==> src/rtl/tdm_pkg.sv <==
// TDM demux shared types: FSM states and default width.
// Imported by the interface, shift register and top.
package tdm_pkg;

  localparam int TDM_WIDTH = 8;

  typedef enum logic {
    HUNT = 1'b0,
    RECV = 1'b1
  } tdm_state_e;

endpackage

==> src/rtl/tdm_demux_2ch_if.sv <==
// TDM demux bus: serial input side (en/din/sync) and
// decoded outputs (ch0/ch1 words, valid, sel, locked, err).
interface tdm_demux_2ch_if
  import tdm_pkg::*;
#(
  parameter int WIDTH = TDM_WIDTH
);

  logic             en;
  logic             din;
  logic             sync;
  logic [WIDTH-1:0] ch0_data;
  logic [WIDTH-1:0] ch1_data;
  logic             valid;
  logic             sel;
  logic             locked;
  logic             err;

  modport master (
    output en, din, sync,
    input  ch0_data, ch1_data,
    input  valid, sel, locked, err
  );

  modport slave (
    input  en, din, sync,
    output ch0_data, ch1_data,
    output valid, sel, locked, err
  );

endinterface

==> src/rtl/tdm_shift_reg.sv <==
// MSB-first serial-in shift register, enable + sync reset.
// Ports: clk, rst, en, d in; q = WIDTH-bit contents.
module tdm_shift_reg
  import tdm_pkg::*;
#(
  parameter int WIDTH = TDM_WIDTH
) (
  input  logic             clk,
  input  logic             rst,
  input  logic             en,
  input  logic             d,
  output logic [WIDTH-1:0] q
);

  always_ff @(posedge clk) begin
    if (rst) begin
      q <= '0;
    end else if (en) begin
      q <= {q[WIDTH-2:0], d};
    end
  end

endmodule

==> src/rtl/tdm_demux_2ch.sv <==
// 2:1 TDM receiver: splits bit-interleaved serial line.
// Ports: clk, rst (sync, high), bus = tdm_demux_2ch_if.
module tdm_demux_2ch
  import tdm_pkg::*;
#(
  parameter int WIDTH = TDM_WIDTH
) (
  input  logic           clk,
  input  logic           rst,
  tdm_demux_2ch_if.slave bus
);

  localparam int CW = $clog2(2 * WIDTH);
  localparam logic [CW-1:0] LAST = CW'(2 * WIDTH - 1);
  localparam logic [CW-1:0] ONE  = CW'(1);

  tdm_state_e       state, state_d;
  logic [CW-1:0]    cnt, cnt_d;
  logic             sh0_en, sh1_en;
  logic             done, err_d;
  logic [WIDTH-1:0] sh0, sh1;
  logic [WIDTH-1:0] ch0_q, ch1_q;
  logic             valid_q, err_q;

  tdm_shift_reg #(.WIDTH(WIDTH)) u_sh0 (
    .clk (clk),
    .rst (rst),
    .en  (sh0_en),
    .d   (bus.din),
    .q   (sh0)
  );

  tdm_shift_reg #(.WIDTH(WIDTH)) u_sh1 (
    .clk (clk),
    .rst (rst),
    .en  (sh1_en),
    .d   (bus.din),
    .q   (sh1)
  );

  always_ff @(posedge clk) begin
    if (rst) begin
      state   <= HUNT;
      cnt     <= '0;
      valid_q <= 1'b0;
      err_q   <= 1'b0;
      ch0_q   <= '0;
      ch1_q   <= '0;
    end else begin
      state   <= state_d;
      cnt     <= cnt_d;
      valid_q <= done;
      err_q   <= err_d;
      if (done) begin
        // last bit is ch1 LSB; take it straight from din
        ch0_q <= sh0;
        ch1_q <= {sh1[WIDTH-2:0], bus.din};
      end
    end
  end

  always_comb begin
    state_d = state;
    cnt_d   = cnt;
    sh0_en  = 1'b0;
    sh1_en  = 1'b0;
    done    = 1'b0;
    err_d   = 1'b0;
    if (bus.en) begin
      unique case (state)
        HUNT: begin
          if (bus.sync) begin
            sh0_en  = 1'b1;
            cnt_d   = ONE;
            state_d = RECV;
          end
        end
        RECV: begin
          unique case (1'b1)
            bus.sync: begin
              // restart; mid-frame sync is a framing error
              err_d  = (cnt != '0);
              sh0_en = 1'b1;
              cnt_d  = ONE;
            end
            (!bus.sync && cnt == '0): begin
              err_d   = 1'b1;
              state_d = HUNT;
            end
            (!bus.sync && cnt != '0): begin
              sh0_en = ~cnt[0];
              sh1_en = cnt[0];
              if (cnt == LAST) begin
                done  = 1'b1;
                cnt_d = '0;
              end else begin
                cnt_d = cnt + ONE;
              end
            end
            default: ;
          endcase
        end
        default: ;
      endcase
    end
  end

  assign bus.ch0_data = ch0_q;
  assign bus.ch1_data = ch1_q;
  assign bus.valid    = valid_q;
  assign bus.err      = err_q;
  assign bus.locked   = (state == RECV);
  assign bus.sel      = (state == RECV) & cnt[0];

endmodule

==> src/flat_wrapper.sv <==
// flat-port wrapper written by rule: the top's interface ports become plain ports
module tdm_demux_2ch_flat import tdm_pkg::*;
#(
  parameter int WIDTH = TDM_WIDTH
)
  (clk, rst, bus_en, bus_din, bus_sync, bus_ch0_data, bus_ch1_data, bus_valid, bus_sel, bus_locked, bus_err);
  tdm_demux_2ch_if #(.WIDTH(WIDTH)) bus_i ();
  input  logic clk;
  input  logic rst;
  input wire logic [$bits(bus_i.en)-1:0] bus_en;
  input wire logic [$bits(bus_i.din)-1:0] bus_din;
  input wire logic [$bits(bus_i.sync)-1:0] bus_sync;
  output wire logic [$bits(bus_i.ch0_data)-1:0] bus_ch0_data;
  output wire logic [$bits(bus_i.ch1_data)-1:0] bus_ch1_data;
  output wire logic [$bits(bus_i.valid)-1:0] bus_valid;
  output wire logic [$bits(bus_i.sel)-1:0] bus_sel;
  output wire logic [$bits(bus_i.locked)-1:0] bus_locked;
  output wire logic [$bits(bus_i.err)-1:0] bus_err;
  assign bus_i.en = bus_en;
  assign bus_i.din = bus_din;
  assign bus_i.sync = bus_sync;
  assign bus_ch0_data = bus_i.ch0_data;
  assign bus_ch1_data = bus_i.ch1_data;
  assign bus_valid = bus_i.valid;
  assign bus_sel = bus_i.sel;
  assign bus_locked = bus_i.locked;
  assign bus_err = bus_i.err;
  tdm_demux_2ch #(.WIDTH(WIDTH)) u_core (.clk(clk), .rst(rst), .bus(bus_i));
endmodule
==> config.mk <==
export PLATFORM = ihp-sg13g2
export DESIGN_NAME = tdm_demux_2ch_flat
export DESIGN_NICKNAME = d
export VERILOG_FILES = /design/src/rtl/tdm_pkg.sv /design/src/rtl/tdm_demux_2ch_if.sv /design/src/rtl/tdm_shift_reg.sv /design/src/rtl/tdm_demux_2ch.sv /design/src/flat_wrapper.sv
export SDC_FILE = /design/constraint.sdc
export NUM_CORES = 1
export LEC_CHECK = 0
export BUFFER_PORTS_ARGS = -buffer_cell sg13g2_buf_4
export CAP_MARGIN = 5
export CORE_AREA = 18 18 98 108
export CTS_CLUSTER_SIZE = 8
export DETAILED_ROUTE_END_ITERATION = 7
export DIE_AREA = 0 0 116 126
export PLACE_DENSITY_LB_ADDON = 0.1
export SYNTH_ARGS = -nofsm -noshare
export SYNTH_HDL_FRONTEND = slang
export SYNTH_SLANG_ARGS = --single-unit
==> constraint.sdc <==
create_clock -name clk -period 2.29 [get_ports clk]
set_clock_uncertainty 0.15 [all_clocks]
set_input_delay 0.229 -clock clk [delete_from_list [all_inputs] [get_ports clk]]
set_output_delay 0.229 -clock clk [all_outputs]
set_load 0.01 [all_outputs]
==> impl_metrics.toml, run 1 <==
[outcome]
status = "finished, final reports clean"

[grt]
grt_pass1_vias = 1357
grt_max_degree = 9
antenna_found_initial = 0
grt_pass1_wl_mm = 8.035
grt-ovfl-total = 0
track_usage = 0.05051

[pwr]
vdd_drop_max_mv = 1.923
power_density_nw_per_um2 = 314.7
p_leak_nw = 205.5

[clock_tree]
clk_pin_slew_ns = 0.04
htreeDepth = 3
cts_buffers = 9
postCtsSetupBuffers = 0
cts_tree = "built"
cts_buffer_depth = 2
cts_num_sinks = 38
root_buffer = "buf_4"
post_cts_resized = 0
clkLatencyLatePin_ns = 0.22
holdBufCountCts = 1

[setup_path]
crit_arrival_ns = 1.29
r2r-start = "u_core.bus.locked$_SDFFE_PP0P_"
crit_family = "simple AND/OR/NAND/NOR gates"
crit_required_ns = 2.24
cpMaxStageDelayCell = "dfrbpq_1"
critPathCaptureType = "flip-flop"
cp_cell_sequence = "and4_2 > and4_1 > buf_1 > nand2_2 > a21oi_2"
ff2ff_path_depth = 5
worstReg2RegEnd = "u_core.bus.ch1_data[5]$_SDFFE_PP0P_"
cpPeakStageDelay_ns = 0.25
critical_path_class = "flip-flop to flip-flop"
cp-start-kind = "flip-flop"
critPathMaxFanout = 7
worst-r2r-setup-slack_ns = 0.94
crit_buf_inv = 1

[placed_design]
preCtsSetupSlack_ns = 0.7303
io_buffers = 24
gp_congestion = 0.4897
place_area_sq_um = 3749
hpwl_mm = 3.707

[detailed_routing]
drt-wirelength-per-cell_microns = 19.34
drc = 0
dr_total_vias = 1248
drtIter0Drc = 76
wirelength_mm = 4.700
dr.pass1.iters = 4
postRouteAntennaNets = 0
vias_per_cell = 5.136

[hold_path]
holdPathStages = 2
holdPathEnd = "u_core.bus.valid$_SDFF_PP0_"
worstHoldStart = "bus_sync"
hold_class = "input port to flip-flop"

[finish]
nNetsFinal = 248
area_delta_synth_final_pct = 21.30
seq_area_sq_um = 1862
drive_gt1_frac = 0.2222
multi_input_area_sq_um = 1167
fill_cells = 385
fin_area_sq_um = 3906
n_antenna_cell = 0

[flow_run]
drv_cap = 0

[die]
rows = 23
tap_cells = 0
core_region_area_sq_um = 6927
start_util = 0.4649
io_pins = 25
die_w_microns = 116
dieArea_sq_um = 14620
fp.dieH_microns = 126

[sta]
min_period_over_period = 0.5886
fin_crit_ns = 1.348
slew_headroom = 0.8931
tightest_slew_ns = 0.2681
rsz0062_at_grt = "no"
setup-tns-final_ns = 0
drv_fanout = 0
worst_slack_ns = 0.9421
finalSetupViolations = 0
fmax_ghz = 0.7419
hold_violations = 0
slew_violations = 0

[synth]
synth_simple_gate_area_share = 0.2062
synthMuxAreaShare = 0.04507
syn-instance-count = 171
synth_xor_area_frac = 0.009014
synth-compound-area-share = 0.1020
yosysWarningCount = 1
netlist_area_sq_um = 3221
ys_seq_area_frac = 0.5780
synth_comb_area_leader = "simple AND/OR/NAND/NOR gates"
avgSynthCellArea_sq_um = 18.83
synth.distinct_cells = 27
ys_seq_elements = 38
Yosys cell counts:
| cell type | n | share of area |
|---|---|---|
| and3_1 | 2 | 0.0079 |
| nand2_2 | 10 | 0.034 |
| a22oi_1 | 1 | 0.0034 |
| o21ai_1 | 4 | 0.011 |
| nand3b_1 | 1 | 0.0039 |
| nor3_1 | 3 | 0.0085 |
| a21oi_2 | 10 | 0.045 |
| buf_2 | 2 | 0.0056 |
| and4_2 | 1 | 0.0051 |
| nand2_1 | 40 | 0.090 |
| inv_1 | 3 | 0.0051 |
| nand3_1 | 1 | 0.0028 |
| buf_4 | 1 | 0.0045 |
| buf_16 | 1 | 0.014 |
| nor4_1 | 2 | 0.0068 |
| nor2_1 | 5 | 0.011 |
| buf_8 | 2 | 0.015 |
| mux2_1 | 8 | 0.045 |
| and4_1 | 1 | 0.0045 |
| buf_1 | 6 | 0.014 |
| a21oi_1 | 15 | 0.042 |
| dfrbpq_1 | 38 | 0.58 |
| xnor2_1 | 2 | 0.0090 |
| and2_1 | 2 | 0.0056 |
| nor2b_1 | 8 | 0.023 |
| nand4_1 | 1 | 0.0034 |
| tiehi | 1 | 0.0023 |
state kept, by name, indices dropped and copies added, names as in the netlist:
| name | flops |
|---|---|
| u_core.u_sh1.q | 7 |
| u_core.u_sh0.q | 8 |
| u_core.bus.ch0_data | 8 |
| u_core.bus.valid | 1 |
| u_core.bus.ch1_data | 8 |
| u_core.bus.err | 1 |
| u_core.bus.locked | 1 |
| u_core.cnt | 4 |
cell families (layout without fill, tap and decap cells):
logic type | after synthesis | after routing
buffers and inverters | 15 | 50
AO/OA/AOI/OAI | 30 | 30
flip-flops | 38 | 38
XOR/XNOR | 2 | 2
AND/OR/NAND/NOR | 77 | 77
other | 1 | 38
multiplexers | 8 | 8
layout by cell type, fill, tap and decap left out, types with 2 or more instances in the layout:
cell,netlist,layout
a21oi_1,15,15
a21oi_2,10,10
and2_1,2,2
and3_1,2,2
buf_1,6,11
buf_4,1,33
dfrbpq_1,38,38
inv_1,3,5
mux2_1,8,8
nand2_1,40,40
nand2_2,10,10
nor2_1,5,5
nor2b_1,8,8
nor3_1,3,3
nor4_1,2,2
o21ai_1,4,4
tiehi,1,38
xnor2_1,2,2
worst max-delay path by stage:
stage,cells after the start,start,to,slack [ns]
after floorplan,7,bus_en,u_core.bus.ch1_data[2]$_SDFFE_PP0P_,1.08
after global placement,7,bus_en,u_core.bus.ch1_data[5]$_SDFFE_PP0P_,0.78
after detailed placement,7,bus_en,u_core.bus.ch1_data[1]$_SDFFE_PP0P_,0.73
after CTS,5,u_core.bus.locked$_SDFFE_PP0P_,u_core.bus.ch1_data[1]$_SDFFE_PP0P_,0.93
after global routing,5,u_core.bus.locked$_SDFFE_PP0P_,u_core.bus.ch1_data[1]$_SDFFE_PP0P_,0.85
final,5,u_core.bus.locked$_SDFFE_PP0P_,u_core.bus.ch1_data[5]$_SDFFE_PP0P_,0.94
area by class of cell:
| class | count | share of cell area |
|---|---|---|
| Multi-Input combinational cell | 117 | 0.2987 |
| Inverter | 3 | 0.004180 |
| Clock buffer | 9 | 0.03344 |
| Timing Repair Buffer | 36 | 0.1138 |
| Sequential cell | 38 | 0.4765 |
| Tie cell | 38 | 0.07060 |
| Clock inverter | 2 | 0.002787 |
power by group:
group / switching [W] / total, W / internal, W
logic: 0.0000239 / 0.0000390 / 0.0000151
clock network: 0.000140 / 0.000287 / 0.000146
registers: 0.00000287 / 0.000904 / 0.000901
through the flow:
step           hold slack, ns    util  cells  power [W]
2_1_floorplan          0.1300       -    208  0.0009406
3_3_place_gp           0.1398  0.5411    231  0.0009511
3_5_place_dp           0.1423  0.5411    231  0.0009516
4_1_cts               0.02299  0.5639    243   0.001243
5_1_grt               0.01279  0.5639    243   0.001271
6_report              0.03614  0.5639    243   0.001229
metal layers:
metal / GRT usage / up-vias / routed length, microns / part of all wire
Metal1: - / 700 / - / -
Metal2: 0.1353 / 526 / 2607 / 0.55
Metal3: 0.07533 / 22 / 1999 / 0.43
Metal4: 0 / 0 / 94 / 0.020
Metal5: 0 / - / 0 / 0
Note: power is estimated with default switching activity, not from simulation.
==> inputs of run 2 (changes only) <==
- ABC_AREA: not set -> 1
- CORE_AREA: 18 18 98 108 -> 18 18 100 111
- DIE_AREA: 0 0 116 126 -> 0 0 118 129
- clock period: 2.29 -> 1.11 ns (I/O delays scaled with it)
==> impl_metrics.toml, run 2 <==
[outcome]
status = "finished, final reports clean"

[setup_path]
worstSetupStartpoint = "u_core.cnt[0]$_SDFFE_PP0P_"
r2r-start = "u_core.cnt[0]$_SDFFE_PP0P_"
critPathMaxFanout = 7
cpPeakStageDelay_ns = 0.21
crit_path_frequent_cell = "nand2_2"
crit_buf_inv = 1
critical_path_class = "flip-flop to flip-flop"
cp_cell_sequence = "nor2_2 > nand2_2 > nand2_2 > nand2_2 > buf_1 > nand2b_1 > nand2_2 > nor2_2"
crit_cells = 8
crit_arrival_ns = 1.05
crit_end = "u_core.cnt[2]$_SDFFE_PP0P_"
worst-r2r-setup-slack_ns = 0.009
crit_family = "simple AND/OR/NAND/NOR gates"
ff2ff_path_depth = 8
cp-start-kind = "flip-flop"
worstReg2RegEnd = "u_core.cnt[2]$_SDFFE_PP0P_"
critPathCaptureType = "flip-flop"
cpMaxStageDelayCell = "dfrbpq_2"
crit_required_ns = 1.06

[placed_design]
preCtsSetupSlack_ns = -0.0007164
hpwl_mm = 3.979
gp_congestion = 0.4501
dpl.cell_count = 276
io_buffers = 24
place_area_sq_um = 4110

[grt]
antenna_found_initial = 0
track_usage = 0.05393
grt_pass1_wl_mm = 8.906
grt-ovfl-total = 0
grt_pass1_vias = 1515
grt_max_degree = 9

[detailed_routing]
drt-wirelength-per-cell_microns = 17.76
dr.pass1.iters = 4
postRouteAntennaNets = 0
vias_per_cell = 4.882
drtIter0Drc = 80
dr_total_vias = 1484
drc = 0
wirelength_mm = 5.398

[synth]
syn-instance-count = 204
avgSynthCellArea_sq_um = 16.82
ys_seq_elements = 38
netlist_area_sq_um = 3431
synth_common_cells = "38 x dfrbpq_1, 25 x nand2_1, 23 x nor2_2"
synth.most_common_cell = "dfrbpq_1"
synth.distinct_cells = 22
dominantRegCellSynth = "dfrbpq_1"
synth.area.top_cells = "dfrbpq_1 54%, nor2_2 7.3%, nand2_1 5.3%, nor3_2 5.2%, nor2_1 3.6%"
synth_top_area_frac = 0.5426
ys_seq_area_frac = 0.5426
yosysWarningCount = 1
synth_area_leader_cell = "dfrbpq_1"

[die]
die_w_microns = 118
rows = 24
core_region_area_sq_um = 7403
start_util = 0.4635
tap_cells = 0
io_pins = 25
dieArea_sq_um = 15220
fp.dieH_microns = 129

[pwr]
seqPwrFrac = 0.705
power_density_nw_per_um2 = 592.7
pwr-share-clk = 0.226
p_leak_nw = 204.6
swShare = 0.1557
p_sw_w = 0.0004204
vdd_drop_max_mv = 5.258
p_int_w = 0.002279
share_comb_of_total_power = 0.069

[sta]
finalSetupViolations = 0
fin_hold_ws_ns = 0.02346
tightest_slew_ns = 0.1577
slew_headroom = 0.9371
fmax_ghz = 0.9080
slew_violations = 0
hold_violations = 0
worst_slack_ns = 0.008664
fin_crit_ns = 1.101
min_period_over_period = 0.9922
rsz0062_at_grt = "yes"
drv_fanout = 0

[clock_tree]
cts_num_sinks = 38
htreeDepth = 3
clkLatencyLatePin_ns = 0.22
cts_tree = "built"
clk_pin_slew_ns = 0.05
cts_buffer_depth = 2
root_buffer = "buf_4"
cts_buffers = 9

[finish]
fill_cells = 413
final_cell_mix = "38 x tiehi, 37 x buf_4, 35 x dfrbpq_1"
fin_area_sq_um = 4554
drive_gt1_frac = 0.3454
utilization = 0.6152
final_common_cell = "tiehi"
n_antenna_cell = 0
final_cells = 304
nNetsFinal = 309
area_delta_synth_final_pct = 32.73

[hold_path]
hold_class = "input port to flip-flop"

[flow_run]
drv_cap = 0
-- run 2: changes by cell type after synthesis, sizes merged, moves of 3 or more --
cell and delta:
a21oi -12, buf -5, inv +21, mux2 -8, nand2 -16, nand3 +8
nor2 +35, nor3 +18, o21ai +3
-- run 2: final cells by class --
type	count	area (sq um)	share of cell area
tie	38	275.8	0.06056
timing repair buffer	59	796.5	0.1749
clock inverter	2	10.89	0.002390
inverter	24	152.4	0.03347
clock buffer	9	130.6	0.02869
multi-input combinational	134	1321	0.2900
sequential	38	1867	0.4100
-- run 2: kinds of logic after synthesis --
kind of cell / share of synthesized area
AO/OA/AOI/OAI: 0.05447
flip-flops: 0.5426
AND/OR/NAND/NOR: 0.3194
buffers and inverters: 0.08144
other: 0.002115
-- run 2: stage by stage --
stage | power (W) | TNS (ns)
2_1_floorplan | 0.002024 | 0
3_3_place_gp | 0.002068 | 0
4_1_cts | 0.002698 | 0
3_5_place_dp | 0.002069 | -0.0007164
6_report | 0.002699 | 0
5_1_grt | 0.002787 | -0.9383
-- run 2: power by group through the flow --
| stage | clock (W) | combinational [W] | sequential (W) |
|---|---|---|---|
| 6_report | 0.000609 | 0.000186 | 0.00190 |
| 5_1_grt | 0.000675 | 0.000208 | 0.00190 |
| 4_1_cts | 0.000632 | 0.000165 | 0.00190 |
| 3_5_place_dp | 0 | 0.000144 | 0.00192 |
| 3_3_place_gp | 0 | 0.000144 | 0.00192 |
| 2_1_floorplan | 0 | 0.000101 | 0.00192 |
-- run 2: worst reg2reg max path: stages (launching register included) --
cell and delay [ns]:
dfrbpq_2 0.21, nor2_2 0.10, nand2_2 0.08, nand2_2 0.04, nand2_2 0.12, buf_1 0.11
nand2b_1 0.07, nand2_2 0.06, nor2_2 0.05
-- run 2: what timing repair did --
action,CTS,global route
setup endpoints to repair,5,34
pin swaps,1,5
resized for setup,1,21
endpoints found under the hold margin,10,0
hold buffers,7,0
setup buffers,1,10
-- run 2: how the worst min path moves through the flow --
| stage | cells past startpoint | slack [ns] | from | end |
|---|---|---|---|---|
| floorplan | 1 | 0.03 | bus_sync | u_core.bus.err$_SDFF_PP0_ |
| global placement | 2 | 0.15 | u_core.u_sh1.q[5]$_SDFFE_PP0P_ | u_core.u_sh1.q[6]$_SDFFE_PP0P_ |
| detailed placement | 2 | 0.15 | u_core.bus.ch0_data[6]$_SDFFE_PP0P_ | u_core.bus.ch0_data[6]$_SDFFE_PP0P_ |
| CTS | 5 | 0.02 | bus_en | u_core.bus.valid$_SDFF_PP0_ |
| global route | 5 | 0.02 | bus_en | u_core.bus.valid$_SDFF_PP0_ |
| finish | 5 | 0.02 | bus_en | u_core.bus.valid$_SDFF_PP0_ |
-- run 2: layer usage --
metal	wire, microns	GRT usage	vias to the layer above
Metal5	0	0	-
Metal4	46	0	0
Metal3	2318	0.07799	14
Metal2	3033	0.1481	631
Metal1	-	-	839
==> inputs of run 3 (changes only) <==
- CORE_AREA: 18 18 100 111 -> 18 18 108 111
- DIE_AREA: 0 0 118 129 -> 0 0 126 129
==> impl_metrics.toml, run 3 (same netlist as run 2, synthesis figures left out) <==
[detailed_routing]
postRouteAntennaNets = 0
vias_per_cell = 4.881
dr_total_vias = 1474
drc = 0
dr.pass1.iters = 4
wirelength_mm = 5.389
drtIter0Drc = 79
drt-wirelength-per-cell_microns = 17.84

[die]
fp.dieH_microns = 129
die_w_microns = 126
tap_cells = 0
io_pins = 25
core_region_area_sq_um = 8143
rows = 24
start_util = 0.4213
dieArea_sq_um = 16250

[setup_path]
crit_arrival_ns = 1.02
crit_required_ns = 1.06
cp-start-kind = "input port"
worst-r2r-setup-slack_ns = 0.05
critical_path_class = "input port to flip-flop"
critPathCaptureType = "flip-flop"
critPathMaxFanout = 8

[grt]
grt_max_degree = 9
grt_pass1_wl_mm = 8.913
grt_pass1_vias = 1526
antenna_found_initial = 0
track_usage = 0.05109
grt-ovfl-total = 0

[sta]
fmax_ghz = 0.9332
slew_headroom = 0.9062
min_period_over_period = 0.9653
finalSetupViolations = 0
slew_violations = 0
fin_hold_ws_ns = 0.01547
hold_violations = 0
setup-tns-final_ns = 0
fin_crit_ns = 1.072
tightest_slew_ns = 0.2351
drv_fanout = 0
rsz0062_at_grt = "yes"

[flow_run]
drv_cap = 0

[outcome]
status = "finished, final reports clean"

[pwr]
p_int_w = 0.002270
power_density_nw_per_um2 = 594.3
seqPwrFrac = 0.709
vdd_drop_max_mv = 4.156
share_comb_of_total_power = 0.063
power_w = 0.002688
p_sw_w = 0.0004180
pwr-share-clk = 0.228
p_leak_nw = 254.5
swShare = 0.1555

[clock_tree]
clkLatencyLatePin_ns = 0.23
cts_num_sinks = 38
htreeDepth = 3
root_buffer = "buf_4"
clk_pin_slew_ns = 0.04
cts_buffers = 9
cts_buffer_depth = 2
cts_tree = "built"

[finish]
nNetsFinal = 307
final_cell_mix = "38 x tiehi, 33 x buf_4, 33 x dfrbpq_1"
n_antenna_cell = 0
final_cells = 302
final_common_cell = "tiehi"
area_delta_synth_final_pct = 31.84
drive_gt1_frac = 0.3311
utilization = 0.5555

[placed_design]
io_buffers = 24
gp_congestion = 0.4483
dpl.cell_count = 276
hpwl_mm = 4.017

[hold_path]
hold_class = "input port to flip-flop"
==> run 3: worst max-delay path, cell delays in order <==
cell and delay [ns]:
dlygate4sd3_1 0.36, buf_4 0.10, inv_1 0.09, buf_1 0.20
o21ai_1 0.08, a21oi_1 0.07
==> run 3: final cells by class <==
type | count | area [sq um]
repair buffers | 57 | 787.5
tie cells | 38 | 275.8
clock inverters | 2 | 10.89
clock buffers | 9 | 130.6
inverters | 24 | 150.6
flip-flops and latches | 38 | 1871
fillers | 457 | 3620
multi-input cells | 134 | 1297
==> run 3: power groups by stage <==
stage          clock, W  sequential, W  combinational [W]
3_3_place_gp          0        0.00192           0.000142
6_report       0.000613        0.00191           0.000170
4_1_cts        0.000638        0.00190           0.000155
2_1_floorplan         0        0.00192           0.000101
3_5_place_dp          0        0.00192           0.000141
5_1_grt        0.000699        0.00190           0.000191
==> run 3: worst paths after layout <==
| path | from | end | depth (start not counted) |
|---|---|---|---|
| worst max-delay path | rst | u_core.u_sh1.q[5]$_SDFFE_PP0P_ | 6 |
| worst min-delay path | bus_en | u_core.bus.err$_SDFF_PP0_ | 5 |
| worst max register to register | u_core.cnt[1]$_SDFFE_PP0P_ | u_core.cnt[2]$_SDFFE_PP0P_ | 8 |
| worst min register to register | u_core.bus.ch1_data[1]$_SDFFE_PP0P_ | u_core.bus.ch1_data[1]$_SDFFE_PP0P_ | 2 |
==> run 3: per-stage QoR <==
| stage | area, sq um | setup WS, ns |
|---|---|---|
| finish | 4523 | 0.03847 |
| global route | 4523 | -0.03247 |
| CTS | 4327 | 0.001146 |
| detailed placement | 4072 | -0.03110 |
| global placement | 4072 | -0.02211 |
| floorplan | 3700 | 0.05188 |
==> run 3: layer usage <==
metal	global-route usage	wire length [microns]	vias to the layer above
Metal3	0.08186	2526	10
Metal2	0.1290	2837	635
Metal1	-	-	829
Metal4	0	25	0
Metal5	0	0	-
==> run 3: timing repair <==
item,4_1_cts,5_1_grt
hold buffers,6,0
gates resized for setup,5,20
setup buffers,0,9
pin swaps,1,8
hold endpoints to repair,11,0
endpoints found under the setup margin,13,31
